`src/rtl/button_event.sv`:
```
// Button event generator: stability filter on an already-synchronised level, then press/release/auto-repeat strobes.
// All outputs registered; held and press/release follow the STABLE_CNT-th differing edge, first repeat DELAY_CNT cycles after press.
module button_event #(
    parameter int STABLE_CNT = 4,
    parameter int DELAY_CNT  = 25_000_000,
    parameter int RATE_CNT   = 5_000_000,
    parameter int CNT_W      = 25
) (
    input  logic clk,
    input  logic rst_n,
    input  logic button_level,
    output logic held,
    output logic press_pulse,
    output logic release_pulse,
    output logic repeat_pulse
);

    typedef enum logic [1:0] {
        IDLE   = 2'd0,
        DELAY  = 2'd1,
        REPEAT = 2'd2
    } state_t;

    // Terminal counts: the event fires on the edge where the counter already holds N-1.
    localparam logic [CNT_W-1:0] STABLE_LAST = CNT_W'(STABLE_CNT - 1);
    localparam logic [CNT_W-1:0] DELAY_LAST  = CNT_W'(DELAY_CNT - 1);
    localparam logic [CNT_W-1:0] RATE_LAST   = CNT_W'(RATE_CNT - 1);

    state_t           state_q, state_d;
    logic [CNT_W-1:0] filt_cnt_q, filt_cnt_d;
    logic [CNT_W-1:0] rep_cnt_q, rep_cnt_d;
    logic             held_q, held_d;
    logic             press_q, press_d;
    logic             release_q, release_d;
    logic             repeat_q, repeat_d;
    logic             accept;

    always_comb begin
        filt_cnt_d = '0;
        rep_cnt_d  = rep_cnt_q;
        state_d    = state_q;
        held_d     = held_q;
        press_d    = 1'b0;
        release_d  = 1'b0;
        repeat_d   = 1'b0;
        accept     = 1'b0;

        if (button_level != held_q) begin
            if (filt_cnt_q == STABLE_LAST) begin
                accept = 1'b1;
            end else begin
                filt_cnt_d = filt_cnt_q + 1'b1;
            end
        end

        // A release accepted on a repeat boundary takes priority over the repeat.
        case (state_q)
            IDLE: begin
                rep_cnt_d = '0;
                if (accept) begin
                    held_d  = 1'b1;
                    press_d = 1'b1;
                    state_d = DELAY;
                end
            end
            DELAY: begin
                if (accept) begin
                    held_d    = 1'b0;
                    release_d = 1'b1;
                    rep_cnt_d = '0;
                    state_d   = IDLE;
                end else if (rep_cnt_q == DELAY_LAST) begin
                    repeat_d  = 1'b1;
                    rep_cnt_d = '0;
                    state_d   = REPEAT;
                end else begin
                    rep_cnt_d = rep_cnt_q + 1'b1;
                end
            end
            REPEAT: begin
                if (accept) begin
                    held_d    = 1'b0;
                    release_d = 1'b1;
                    rep_cnt_d = '0;
                    state_d   = IDLE;
                end else if (rep_cnt_q == RATE_LAST) begin
                    repeat_d  = 1'b1;
                    rep_cnt_d = '0;
                end else begin
                    rep_cnt_d = rep_cnt_q + 1'b1;
                end
            end
            default: begin
                state_d   = IDLE;
                held_d    = 1'b0;
                rep_cnt_d = '0;
            end
        endcase
    end

    always_ff @(posedge clk or negedge rst_n) begin
        if (!rst_n) begin
            state_q    <= IDLE;
            filt_cnt_q <= '0;
            rep_cnt_q  <= '0;
            held_q     <= 1'b0;
            press_q    <= 1'b0;
            release_q  <= 1'b0;
            repeat_q   <= 1'b0;
        end else begin
            state_q    <= state_d;
            filt_cnt_q <= filt_cnt_d;
            rep_cnt_q  <= rep_cnt_d;
            held_q     <= held_d;
            press_q    <= press_d;
            release_q  <= release_d;
            repeat_q   <= repeat_d;
        end
    end

    assign held          = held_q;
    assign press_pulse   = press_q;
    assign release_pulse = release_q;
    assign repeat_pulse  = repeat_q;

endmodule

```
`config.mk`:
```
export PLATFORM = ihp-sg13g2
export DESIGN_NAME = button_event
export DESIGN_NICKNAME = d
export VERILOG_FILES = /design/src/rtl/button_event.sv
export SDC_FILE = /design/constraint.sdc
export NUM_CORES = 1
export LEC_CHECK = 0
export ABC_AREA = 1
export BUFFER_PORTS_ARGS = -buffer_cell sg13g2_buf_2
export CAP_MARGIN = 20
export CORE_MARGIN = 22
export CORE_UTILIZATION = 30
export CTS_CLUSTER_DIAMETER = 40
export CTS_CLUSTER_SIZE = 6
export DETAILED_ROUTE_END_ITERATION = 12
export SKIP_LAST_GASP = 1
export SYNTH_ARGS = -nofsm -noshare
export SYNTH_HDL_FRONTEND = slang
export SYNTH_SLANG_ARGS = --single-unit
```
`constraint.sdc`:
```
create_clock -name clk -period 1.5 [get_ports clk]
set_input_delay 0.225 -clock clk [delete_from_list [all_inputs] [get_ports clk]]
set_output_delay 0.225 -clock clk [all_outputs]
set_load 0.1 [all_outputs]
```
Word level (Yosys, flattened, before mapping)
Cells that the tools add are included.

cells by class
  $add $sub $neg = 2
  equality and inequality tests = 10
  mux-type cells = 25
  reductions and logical operators = 4

operator list
  kind                   number
  $mux 25                6
  $add 25x1->25 const B  2
  $pmux 25 s2            1
  $eq 25x2->1 const B    1
  $eq 25x23->1 const B   1
  $eq 25x25->1 const B   1
  $mux 1                 11
  $mux 2                 4
  $pmux 2 s3             1
  $ne 2x2->1 const B     2
  $pmux 1 s2             2
  $ne 3x3->1 const B     1
  $reduce_and 3->1       1
  $eq 2x1->1 const B     1
  $eq 2x2->1 const B     1
  $logic_not 2->1        1
  $ne 2x1->1 const B     1
  $reduce_and 2->1       1
  $reduce_or 2->1        1
  $ne 1x1->1             1

word-level totals
  register bits = 56
  output and inout bits = 4

Logic depth before layout (Yosys ltp)
Gate-level depths: netlist (run 1).

  depth in word-level cells = 5
  mapped depth = 16
  gate-level depth less buffers = 16

Least setup slack after synthesis (run 1)
No wires, ideal clock.

  path type = flip-flop to flip-flop
  start point = register rep_cnt_q[0]
  end point = register rep_cnt_q[23]
  library setup time = 120 ps
  data arrival time = 1510 ps
  data required time = 1380 ps
  setup slack = -130 ps
  stages on the path, launching flop included = 17
  period minus slack after synthesis = 1630 ps
  cells stage by stage = dfrbpq_1 -> nand2_2 -> nor2b_2 -> nand2_2 -> nor2b_2 -> nand2_2 -> nor3_2 -> nand3_1 -> nor3_2 -> nand3_1 -> nor2_2 -> nand2_2 -> nor2_2 -> nand2_2 -> nand2_1 -> nand2_1 -> nor2_1

between the ends
  word-level cells in the longest chain between the ends = 4
  elaborated cells between the ends (all ways) = 8
  those cells by class = 1 x add/sub; 2 x eq/ne; 5 x mux

RTL lines
  what                                   RTL line  RTL
  start: declaration                     31        logic [CNT_W-1:0] rep_cnt_q, rep_cnt_d;
  start signal: assignment               113       rep_cnt_q <= rep_cnt_d;
  $add 25x1->25 (tied with other cells)  77, 90
  $mux 25 (on tied branches)             86, 72
  $mux 25 (on tied branches)             81, 67
  $pmux 25 s2 *                          57        case (state_q)
  named net rep_cnt_d[23]                31

Mark *: on every way through the listed nets, which the timed path passes. The rest lies on a longest branch.
A chain may end at the register's enable or synchronous reset.

Worst setup path after layout (run 1)
  start point = register filt_cnt_q[1]
  end point = register filt_cnt_q[22]

between the ends
  word-level cells in the longest chain between the ends = 3
  elaborated cells between the ends (all ways) = 4
  those cells by class = 1 x add/sub; 1 x eq/ne; 2 x mux

RTL lines
  what                                          RTL line  RTL
  start: declaration                            30        logic [CNT_W-1:0] filt_cnt_q, filt_cnt_d;
  start signal: assignment                      112       filt_cnt_q <= filt_cnt_d;
  $add 25x1->25 or $eq 25x2->1 (tied branches)  52, 49
  $mux 25 *                                     49        if (filt_cnt_q == STABLE_LAST) begin
  $mux 25 *                                     48        if (button_level != held_q) begin
  named net filt_cnt_d[22]                      30

Marks and branches as above.

==> results.sh, run 1 <==
export IMPL_layout_nets=419
export IMPL_critPathMaxFanout=4
export IMPL_placed_area_mm2=0.00521
export IMPL_fin_skew_ps=7.43
export IMPL_p_total_mw=3.29
export IMPL_layout_common_cells="91 x buf_1, 52 x nor2_1, 52 x dfrbpq_1"
export IMPL_yosysSeqAreaShare_pct=57.4
export IMPL_ys_ff_latch=56
export IMPL_tapCellCount=0
export IMPL_clock_sinks=56
export IMPL_post_drt_wl_per_cell_um=19.4
export IMPL_dpl_hpwl_mm=5.43
export IMPL_drv_cap=0
export IMPL_hold_viol=0
export IMPL_port_buffers=6
export IMPL_syn_area_per_cell_um2=15.8
export IMPL_synth_area_mm2=0.00478
export IMPL_fin_area_mm2=0.00592
export IMPL_setup_viol=12
export IMPL_irDropWorstVdd_mv=9.32
export IMPL_grt_pass1_wl_mm=13.5
export IMPL_clock_latency_ps=240
export IMPL_layout_commonest_cell="buf_1"
export IMPL_powerDensity_mw_per_mm2=556
export IMPL_pin_count=7
export IMPL_ys_types=22
export IMPL_n_antenna_cell=0
export IMPL_drt_initial_drc_count=96
export IMPL_cp_top_family="simple AND/OR/NAND/NOR gates"
export IMPL_drive_above_1_share_pct=19.5
export IMPL_cts_tree="done"
export IMPL_critical_path_buf_inv_count=1
export IMPL_cts_htree_levels=3
export IMPL_path_common_cell="nor3_2"
export IMPL_dieArea_mm2=0.0290
export IMPL_die_height_um=170
export IMPL_die_w_um=170
export IMPL_fin_crit_sh_pct=106
export IMPL_cp_start_kind="flop"
export IMPL_via_count=2317
export IMPL_drv_fanout=0
export IMPL_clockBufferDepth=2
export IMPL_layout_setup_ws_ps=-93.0
export IMPL_finalCriticalPeriod_ps=1590
export IMPL_grt_max_degree=9
export IMPL_rows=33
export IMPL_numCtsBuffers=9
export IMPL_first_global_vias=2373
export IMPL_start_util_pct=30.5
export IMPL_drc=0
export IMPL_crit_type="flop to flop"
export IMPL_grt_util_all_layers_pct=3.96
export IMPL_min_path_type="input pin to asynchronous set/reset pin"
export IMPL_arrival_ps=1710
export IMPL_coreArea_mm2=0.0157
export IMPL_gp_congestion=0.461
export IMPL_cpMaxStageDelayCell="dfrbpq_2"
export IMPL_slew_viol_final=0
export IMPL_status="finished with violations"
export IMPL_max_stage_delay_ps=200
export IMPL_drt_wl_total_mm=8.14
export IMPL_leakage_nw=629
export IMPL_overflow=0
export IMPL_cts_reportedPaths_clkPinSlew_ps=50
export IMPL_antenna_found_initial=0
export IMPL_synth_warnings=1
export IMPL_synth_nets=305
export IMPL_cp_data_required_time_ps=1620
export IMPL_cp_end_kind="flop"
export IMPL_whs_ps=217
export IMPL_viasPerCell=5.52
export IMPL_violations="setup timing"
export IMPL_clock_root_buffer="buf_4"
export IMPL_fmax_mhz=628
export IMPL_syn_inst=302
export IMPL_final_antenna_net_count=0
export IMPL_dr_pass1_iters=4
export IMPL_slew_headroom_pct=91.1
export IMPL_max_slew_worst_pin_slew_ps=222
export IMPL_rsz0062_at_grt="true"
export IMPL_path_cells="nand2_2, nor3_2, nand4_1, nor3_2, nand4_1, nor3_2, nand3_1, nor3_2, buf_2, o21ai_1, nor2_1"
export IMPL_hold_buffers=0
export IMPL_area_delta_synth_final_pct=23.8
## logic make-up after synthesis
kind of cell	count (synthesis)	share of synthesized area, %
AOI/OAI and AO/OA	12	2.28
xor gates and xnor gates	2	0.607
buffers and inverters	43	5.01
DFF	56	57.4
and+or+nand+nor	189	34.7
## routing by layer
| layer | vias up | GRT usage [%] | wire length, um |
|---|---|---|---|
| Metal3 | 32 | 6.15 | 3240 |
| Metal5 | - | 0 | 0 |
| Metal1 | 1267 | - | - |
| Metal4 | 0 | 0 | 156 |
| Metal2 | 1018 | 10.2 | 4740 |
## timing repair
| item | in CTS | in global routing |
|---|---|---|
| gates resized for setup | 5 | 37 |
| setup endpoints to repair | 11 | 35 |
| pin swaps | 3 | 10 |
| gates cloned | 0 | 0 |
| setup buffers | 48 | 13 |
## final cells by class
class	count	area, um^2
inverters	40	225
multi-input cells	203	1930
fillers	1019	9770
repair buffers	106	836
flip-flops and latches	56	2750
clock buffers	15	174
## worst reg2reg max path: stages (launching register included)
cell      delay, ps
dfrbpq_2        200
nand2_2          60
nor3_2           80
nand4_1         150
nor3_2          110
nand4_1         160
nor3_2          120
nand3_1         150
nor3_2          170
buf_2           130
o21ai_1          90
nor2_1           60
## synth_stat cells
cell type / instances / area [um^2]
and4_1: 1 / 14.5
o21ai_1: 5 / 45.4
xor2_1: 1 / 14.5
nor2_2: 2 / 21.8
nand2_1: 29 / 210
xnor2_1: 1 / 14.5
nand4_1: 6 / 65.3
nor2b_2: 3 / 38.1
nand2b_1: 4 / 36.3
and2_1: 2 / 18.1
a21oi_1: 7 / 63.5
nor2b_1: 8 / 72.6
dfrbpq_1: 56 / 2740
or4_1: 1 / 14.5
nand3_1: 9 / 81.6
inv_1: 40 / 218
nor3_2: 6 / 98.0
nand2_2: 7 / 76.2
nor4_1: 7 / 76.2
nor3_1: 45 / 408
nor2_1: 59 / 428
buf_1: 3 / 21.8
## per-stage QoR
step	setup WS, ps	util, %	std cells	TNS (ps)
final	-93.0	37.7	420	-698
after global routing	-253	37.7	420	-3390
after CTS	-93.1	36.7	420	-385
after detailed placement	-110	33.2	358	-449
after global placement	-76.5	33.2	358	-172
after floorplan	-120	-	302	-990
## sequential cells by signal, summed over array words and instances, names as in the netlist
name	cells
filt_cnt_q	25
held	1
press_pulse	1
release_pulse	1
rep_cnt_q	25
repeat_pulse	1
state_q	2
## worst paths after layout
check                      cells past startpoint  slack, ps             end          start
hold / removal                                 1        220    rep_cnt_q[5]          rst_n
max in group asynchronous                      3        820  filt_cnt_q[23]          rst_n
hold reg to reg                                2        310   rep_cnt_q[20]  rep_cnt_q[20]
min in group clk                               2        310   rep_cnt_q[20]  rep_cnt_q[20]
setup / recovery                              11        -90  filt_cnt_q[22]  filt_cnt_q[1]
setup reg to reg                              11        -90  filt_cnt_q[22]  filt_cnt_q[1]
## power breakdown
| group | internal [mW] | total, mW | switching [mW] |
|---|---|---|---|
| sequential | 2.13 | 2.16 | 0.0322 |
| combinational | 0.193 | 0.537 | 0.343 |
| clock | 0.266 | 0.588 | 0.321 |
| total | 2.59 | 3.29 | 0.697 |
(Power assumes the default switching activity.)
==> run 2: changes to the inputs <==
- BUFFER_PORTS_ARGS: -buffer_cell sg13g2_buf_2 -> -buffer_cell sg13g2_buf_1
==> run 2 against run 1 <==
Sequential share of layout area is 2.2 points higher. Largest cell class unchanged. The flow still finishes with violations (setup timing). Worst hold slack gained 54 ps. Worst setup slack improved by 30 ps. Flip-flop and latch count unchanged. Highest routed layer unchanged. Cell count decreased by 6.2%.
==> results.sh, run 2 (synthesis results as in run 1) <==
export IMPL_numCtsBuffers=9
export IMPL_min_path_cells=1
export IMPL_cp_end_kind="flop"
export IMPL_placed_cells=351
export IMPL_holdPathEnd="filt_cnt_q[0]"
export IMPL_status="finished with violations"
export IMPL_layout_commonest_cell="buf_1"
export IMPL_drive_above_1_share_pct=14.5
export IMPL_rows=33
export IMPL_fmax_mhz=640
export IMPL_n_antenna_cell=0
export IMPL_slew_headroom_pct=83.0
export IMPL_final_antenna_net_count=0
export IMPL_clockBufferDepth=2
export IMPL_placed_area_mm2=0.00518
export IMPL_slew_viol_final=0
export IMPL_clock_latency_ps=240
export IMPL_fin_crit_sh_pct=104
export IMPL_max_slew_worst_pin_slew_ps=427
export IMPL_dpl_hpwl_mm=5.28
export IMPL_fin_skew_ps=8.54
export IMPL_critPathMaxFanout=5
export IMPL_violations="setup timing"
export IMPL_cts_tree="done"
export IMPL_drv_cap=0
export IMPL_pre_cts_ws_ps=-104
export IMPL_irDropWorstVdd_mv=5.88
export IMPL_p_total_mw=3.23
export IMPL_layout_setup_ws_ps=-63.5
export IMPL_cp_start_kind="flop"
export IMPL_setup_viol=8
export IMPL_powerDensity_mw_per_mm2=572
export IMPL_post_drt_wl_per_cell_um=19.1
export IMPL_die_w_um=170
export IMPL_grt_util_all_layers_pct=3.74
export IMPL_fin_cells=394
export IMPL_fin_area_mm2=0.00565
export IMPL_arrival_ps=1690
export IMPL_antenna_found_initial=0
export IMPL_gp_congestion=0.461
export IMPL_leakage_nw=639
export IMPL_layout_nets=392
export IMPL_holdCritStartpoint="filt_cnt_q[0]"
export IMPL_dr_pass1_iters=4
export IMPL_grt_pass1_wl_mm=12.6
export IMPL_drt_initial_drc_count=82
export IMPL_min_path_type="flop to flop"
export IMPL_cts_reportedPaths_clkPinSlew_ps=60
export IMPL_hold_viol=0
export IMPL_whs_ps=271
export IMPL_setup_tns_final_ps=-280
export IMPL_layout_common_cells="75 x buf_1, 56 x nor2_1, 52 x dfrbpq_1"
export IMPL_pin_count=7
export IMPL_cp_data_required_time_ps=1620
export IMPL_r2r_cells=11
export IMPL_viasPerCell=5.64
export IMPL_drc=0
export IMPL_final_util_pct=36.0
export IMPL_finalCriticalPeriod_ps=1560
export IMPL_grt_max_degree=9
export IMPL_largestRegisters="filt_cnt_q: 25 flops, rep_cnt_q: 25 flops, state_q: 2 flops"
export IMPL_via_count=2223
export IMPL_area_delta_synth_final_pct=18.3
export IMPL_port_buffers=6
export IMPL_crit_type="flop to flop"
export IMPL_first_global_vias=2211
export IMPL_rsz0062_at_grt="true"
export IMPL_worstReg2RegStart="filt_cnt_q[3]"
export IMPL_clock_root_buffer="buf_4"
export IMPL_tapCellCount=0
export IMPL_start_util_pct=30.5
export IMPL_drt_wl_total_mm=7.52
export IMPL_rrSetupSlack_ps=-60
export IMPL_clock_sinks=56
export IMPL_die_height_um=170
export IMPL_cts_htree_levels=3
export IMPL_overflow=0
export IMPL_drv_fanout=0
export IMPL_coreArea_mm2=0.0157
export IMPL_dieArea_mm2=0.0290
export IMPL_startpoint="filt_cnt_q[3]"
export IMPL_rr_endpoint="filt_cnt_q[22]"
-- run 2: report_power, final --
| part | switching [mW] | internal, mW | total [mW] |
|---|---|---|---|
| Clock | 0.324 | 0.274 | 0.598 |
| Combinational | 0.316 | 0.157 | 0.472 |
| Sequential | 0.0326 | 2.13 | 2.16 |
| Total | 0.672 | 2.56 | 3.23 |
-- run 2: worst max path at each step --
stage | to | cells after the start
after detailed placement | filt_cnt_q[23] | 11
final | filt_cnt_q[22] | 11
after global placement | filt_cnt_q[24] | 11
after global routing | filt_cnt_q[24] | 11
after floorplan | rep_cnt_q[23] | 16
after CTS | filt_cnt_q[23] | 11
-- run 2: cell type report --
cell class	instances	area, um^2
clock buffers	16	181
inverters	40	221
repair buffers	79	622
multi-input cells	203	1880
fillers	1034	10000
flip-flops and latches	56	2750
-- run 2: critical path, stage by stage, from the launching register on --
cell	delay, ps
dfrbpq_2	200
inv_2	30
nor3_2	100
nand4_1	160
nor3_2	110
nand4_1	160
nor3_2	110
nand3_1	140
nor3_2	190
buf_1	120
o21ai_1	60
nor2_1	60
-- run 2: layer usage --
| metal | routed length, um | up-vias | GRT usage [%] |
|---|---|---|---|
| Metal5 | 0 | - | 0 |
| Metal4 | 169 | 0 | 0 |
| Metal3 | 3170 | 38 | 6.03 |
| Metal2 | 4170 | 973 | 9.32 |
| Metal1 | - | 1212 | - |
-- run 2: timing repair --
item / in CTS / in global routing
setup buffers: 20 / 9
pin swaps: 1 / 5
endpoints found under the setup margin: 24 / 35
hold endpoints to repair: 0 / 0
resized for setup: 6 / 16
hold buffers: 0 / 0
==> run 3: changes to the inputs <==
- ABC_AREA: 1 -> not set
- clock period: 1.5 -> 1.6 ns (I/O delays scaled with it)
==> run 3 against run 2 <==
The run now ends clean. Cell area shrank 4.9%. Sequential power shrank 8%. Register-to-register slack gained 230 ps. Sequential share of layout area grew 2.4 points. Area after synthesis grew 6.7%. Fmax grew 9.0%. Synthesized cell count shrank 5.0%. Core utilization shrank 3.9 points. Global-route usage shrank 0.27 points. Worst setup slack gained 230 ps. First-iteration DRC count grew 22%. Highest routed layer is now Metal5.
==> results.sh, run 3 <==
export IMPL_final_util_pct=32.2
export IMPL_fin_skew_ps=7.32
export IMPL_largestRegisters="filt_cnt_q: 25 flops, rep_cnt_q: 25 flops, state_q: 2 flops"
export IMPL_drt_initial_drc_count=100
export IMPL_yosys_area_top_type="dfrbpq_1"
export IMPL_status="completed"
export IMPL_final_antenna_net_count=0
export IMPL_numCtsBuffers=9
export IMPL_grt_pass1_wl_mm=12.4
export IMPL_via_count=2024
export IMPL_fin_crit_sh_pct=89.6
export IMPL_cts_tree="done"
export IMPL_dr_wl_metal4_um=80
export IMPL_synth_area_leaders="dfrbpq_1 54%, xor2_1 8.3%, nor2_1 6.4%"
export IMPL_die_w_um=174
export IMPL_layout_common_cells="56 x dfrbpq_1, 45 x nor2_1, 29 x xor2_1"
export IMPL_yosys_area_top_type_share_pct=53.8
export IMPL_drc=0
export IMPL_leakage_nw=721
export IMPL_max_slew_worst_pin_slew_ps=419
export IMPL_path_cells="nor4_1, nand4_1, nor4_2, buf_1, nand3b_1, a21oi_1"
export IMPL_synth_warnings=1
export IMPL_drive_above_1_share_pct=5.38
export IMPL_layout_nets=321
export IMPL_cpMaxStageDelayCell="nor4_2"
export IMPL_syn_inst=287
export IMPL_p_total_mw=2.69
export IMPL_wl_metal3_mm=3.11
export IMPL_irDropWorstVdd_mv=3.65
export IMPL_highest_layer="Metal5"
export IMPL_viasPerCell=6.41
export IMPL_cp_start_kind="flop"
export IMPL_start_util_pct=30.5
export IMPL_startpoint="filt_cnt_q[11]"
export IMPL_synthTopCellsByCount="56 x dfrbpq_1, 45 x nor2_1, 29 x xor2_1"
export IMPL_setup_tns_final_ps=0
export IMPL_critPathMaxFanout=8
export IMPL_fin_cells=316
export IMPL_clock_latency_ps=240
export IMPL_placed_cells=307
export IMPL_cts_setup_buffers=0
export IMPL_slew_viol_final=0
export IMPL_fmax_mhz=697
export IMPL_port_buffers=6
export IMPL_rsz0062_at_grt="false"
export IMPL_dieArea_mm2=0.0304
export IMPL_synth_flop_cell="dfrbpq_1"
export IMPL_min_path_type="input pin to asynchronous set/reset pin"
export IMPL_first_global_vias=2065
export IMPL_hold_viol=0
export IMPL_grt_max_degree=9
export IMPL_rows=34
export IMPL_post_cts_resized=0
export IMPL_cp_endpoint="state_q[0]"
export IMPL_pin_count=7
export IMPL_layout_commonest_cell="dfrbpq_1"
export IMPL_die_height_um=174
export IMPL_hold_buffers=0
export IMPL_coreArea_mm2=0.0167
export IMPL_yosysMostFrequentCell="dfrbpq_1"
export IMPL_rr_endpoint="state_q[0]"
export IMPL_ys_ff_latch=56
export IMPL_synth_area_mm2=0.00510
export IMPL_gp_congestion=0.466
export IMPL_yosysSeqAreaShare_pct=53.8
export IMPL_clockBufferDepth=2
export IMPL_cts_htree_levels=3
export IMPL_arrival_ps=1560
export IMPL_cp_data_required_time_ps=1720
export IMPL_drv_cap=0
export IMPL_syn_area_per_cell_um2=17.8
export IMPL_rrSetupSlack_ps=170
export IMPL_clock_root_buffer="buf_4"
export IMPL_synth_nets=290
export IMPL_slew_headroom_pct=83.3
export IMPL_drv_fanout=0
export IMPL_ys_types=27
export IMPL_overflow=0
export IMPL_cts_reportedPaths_clkPinSlew_ps=50
export IMPL_grt_util_all_layers_pct=3.47
export IMPL_clock_sinks=56
export IMPL_dpl_hpwl_mm=5.54
export IMPL_drt_wl_total_mm=7.35
export IMPL_crit_type="flop to flop"
export IMPL_post_drt_wl_per_cell_um=23.3
export IMPL_powerDensity_mw_per_mm2=499
export IMPL_area_delta_synth_final_pct=5.44
export IMPL_max_stage_delay_ps=310
export IMPL_tapCellCount=0
export IMPL_n_antenna_cell=0
export IMPL_cp_end_kind="flop"
export IMPL_finalCriticalPeriod_ps=1430
export IMPL_r2r_cells=6
export IMPL_antenna_found_initial=0
export IMPL_pre_cts_ws_ps=183
export IMPL_dr_pass1_iters=4
export IMPL_setup_viol=0
export IMPL_layout_setup_ws_ps=166
export IMPL_worstReg2RegStart="filt_cnt_q[11]"
export IMPL_wl_metal2_mm=4.15
[run 3: changes by cell type after synthesis, moves of 5 or more]
cell	before	now
xnor2_1	1	19
inv_1	40	6
nor3_2	6	0
and2_1	2	8
xor2_1	1	29
or2_1	0	5
nand4_1	6	17
nand3_1	9	16
nor3_1	45	20
nor2_1	59	45
nand2_2	7	0
nand2_1	29	22
[run 3: cell families after synthesis]
logic type,after synthesis,synth area share [%]
muxes,1,0.356
buffers and inverters,12,1.67
xor gates and xnor gates,48,13.7
DFF,56,53.8
AOI/OAI and AO/OA,8,1.46
and+or+nand+nor,162,29.1
[run 3: through the flow]
step | instance area (um^2) | hold slack (ps)
2_1_floorplan | 5100 | 270
3_3_place_gp | 5250 | 285
3_5_place_dp | 5250 | 287
4_1_cts | 5380 | 297
5_1_grt | 5380 | 297
6_report | 5380 | 289
[run 3: area by class of cell]
class,count,area (um^2)
sequential,56,2740
timing repair buffer,26,200
clock buffer,9,131
fill,1113,11300
inverter,6,32.7
multi-input combinational,219,2270
[run 3: worst min-delay path by stage]
stage / start / endpoint / cells past startpoint
floorplan: filt_cnt_q[0] / filt_cnt_q[0] / 1
global placement: filt_cnt_q[0] / filt_cnt_q[0] / 1
detailed placement: filt_cnt_q[0] / filt_cnt_q[0] / 1
CTS: rst_n / filt_cnt_q[17] / 1
global route: rst_n / filt_cnt_q[17] / 1
finish: rst_n / filt_cnt_q[17] / 1
[run 3: where the power goes]
group	internal (mW)	total, mW	switching, mW
Combinational	0.0703	0.203	0.133
Sequential	1.95	1.99	0.0437
Clock	0.207	0.488	0.280
[run 3: layer usage]
layer | track usage (%) | vias up
Metal5 | 0 | -
Metal4 | 0 | 2
Metal3 | 5.19 | 23
Metal2 | 9.17 | 910
Metal1 | - | 1089
[run 3: worst max-delay path, delay by kind of cell (launching register included)]
| family | cells | cell delay, ps |
|---|---|---|
| and+or+nand+nor | 4 | 800 |
| DFF | 1 | 230 |
| buffers and inverters | 1 | 220 |
| AOI/OAI and AO/OA | 1 | 60 |
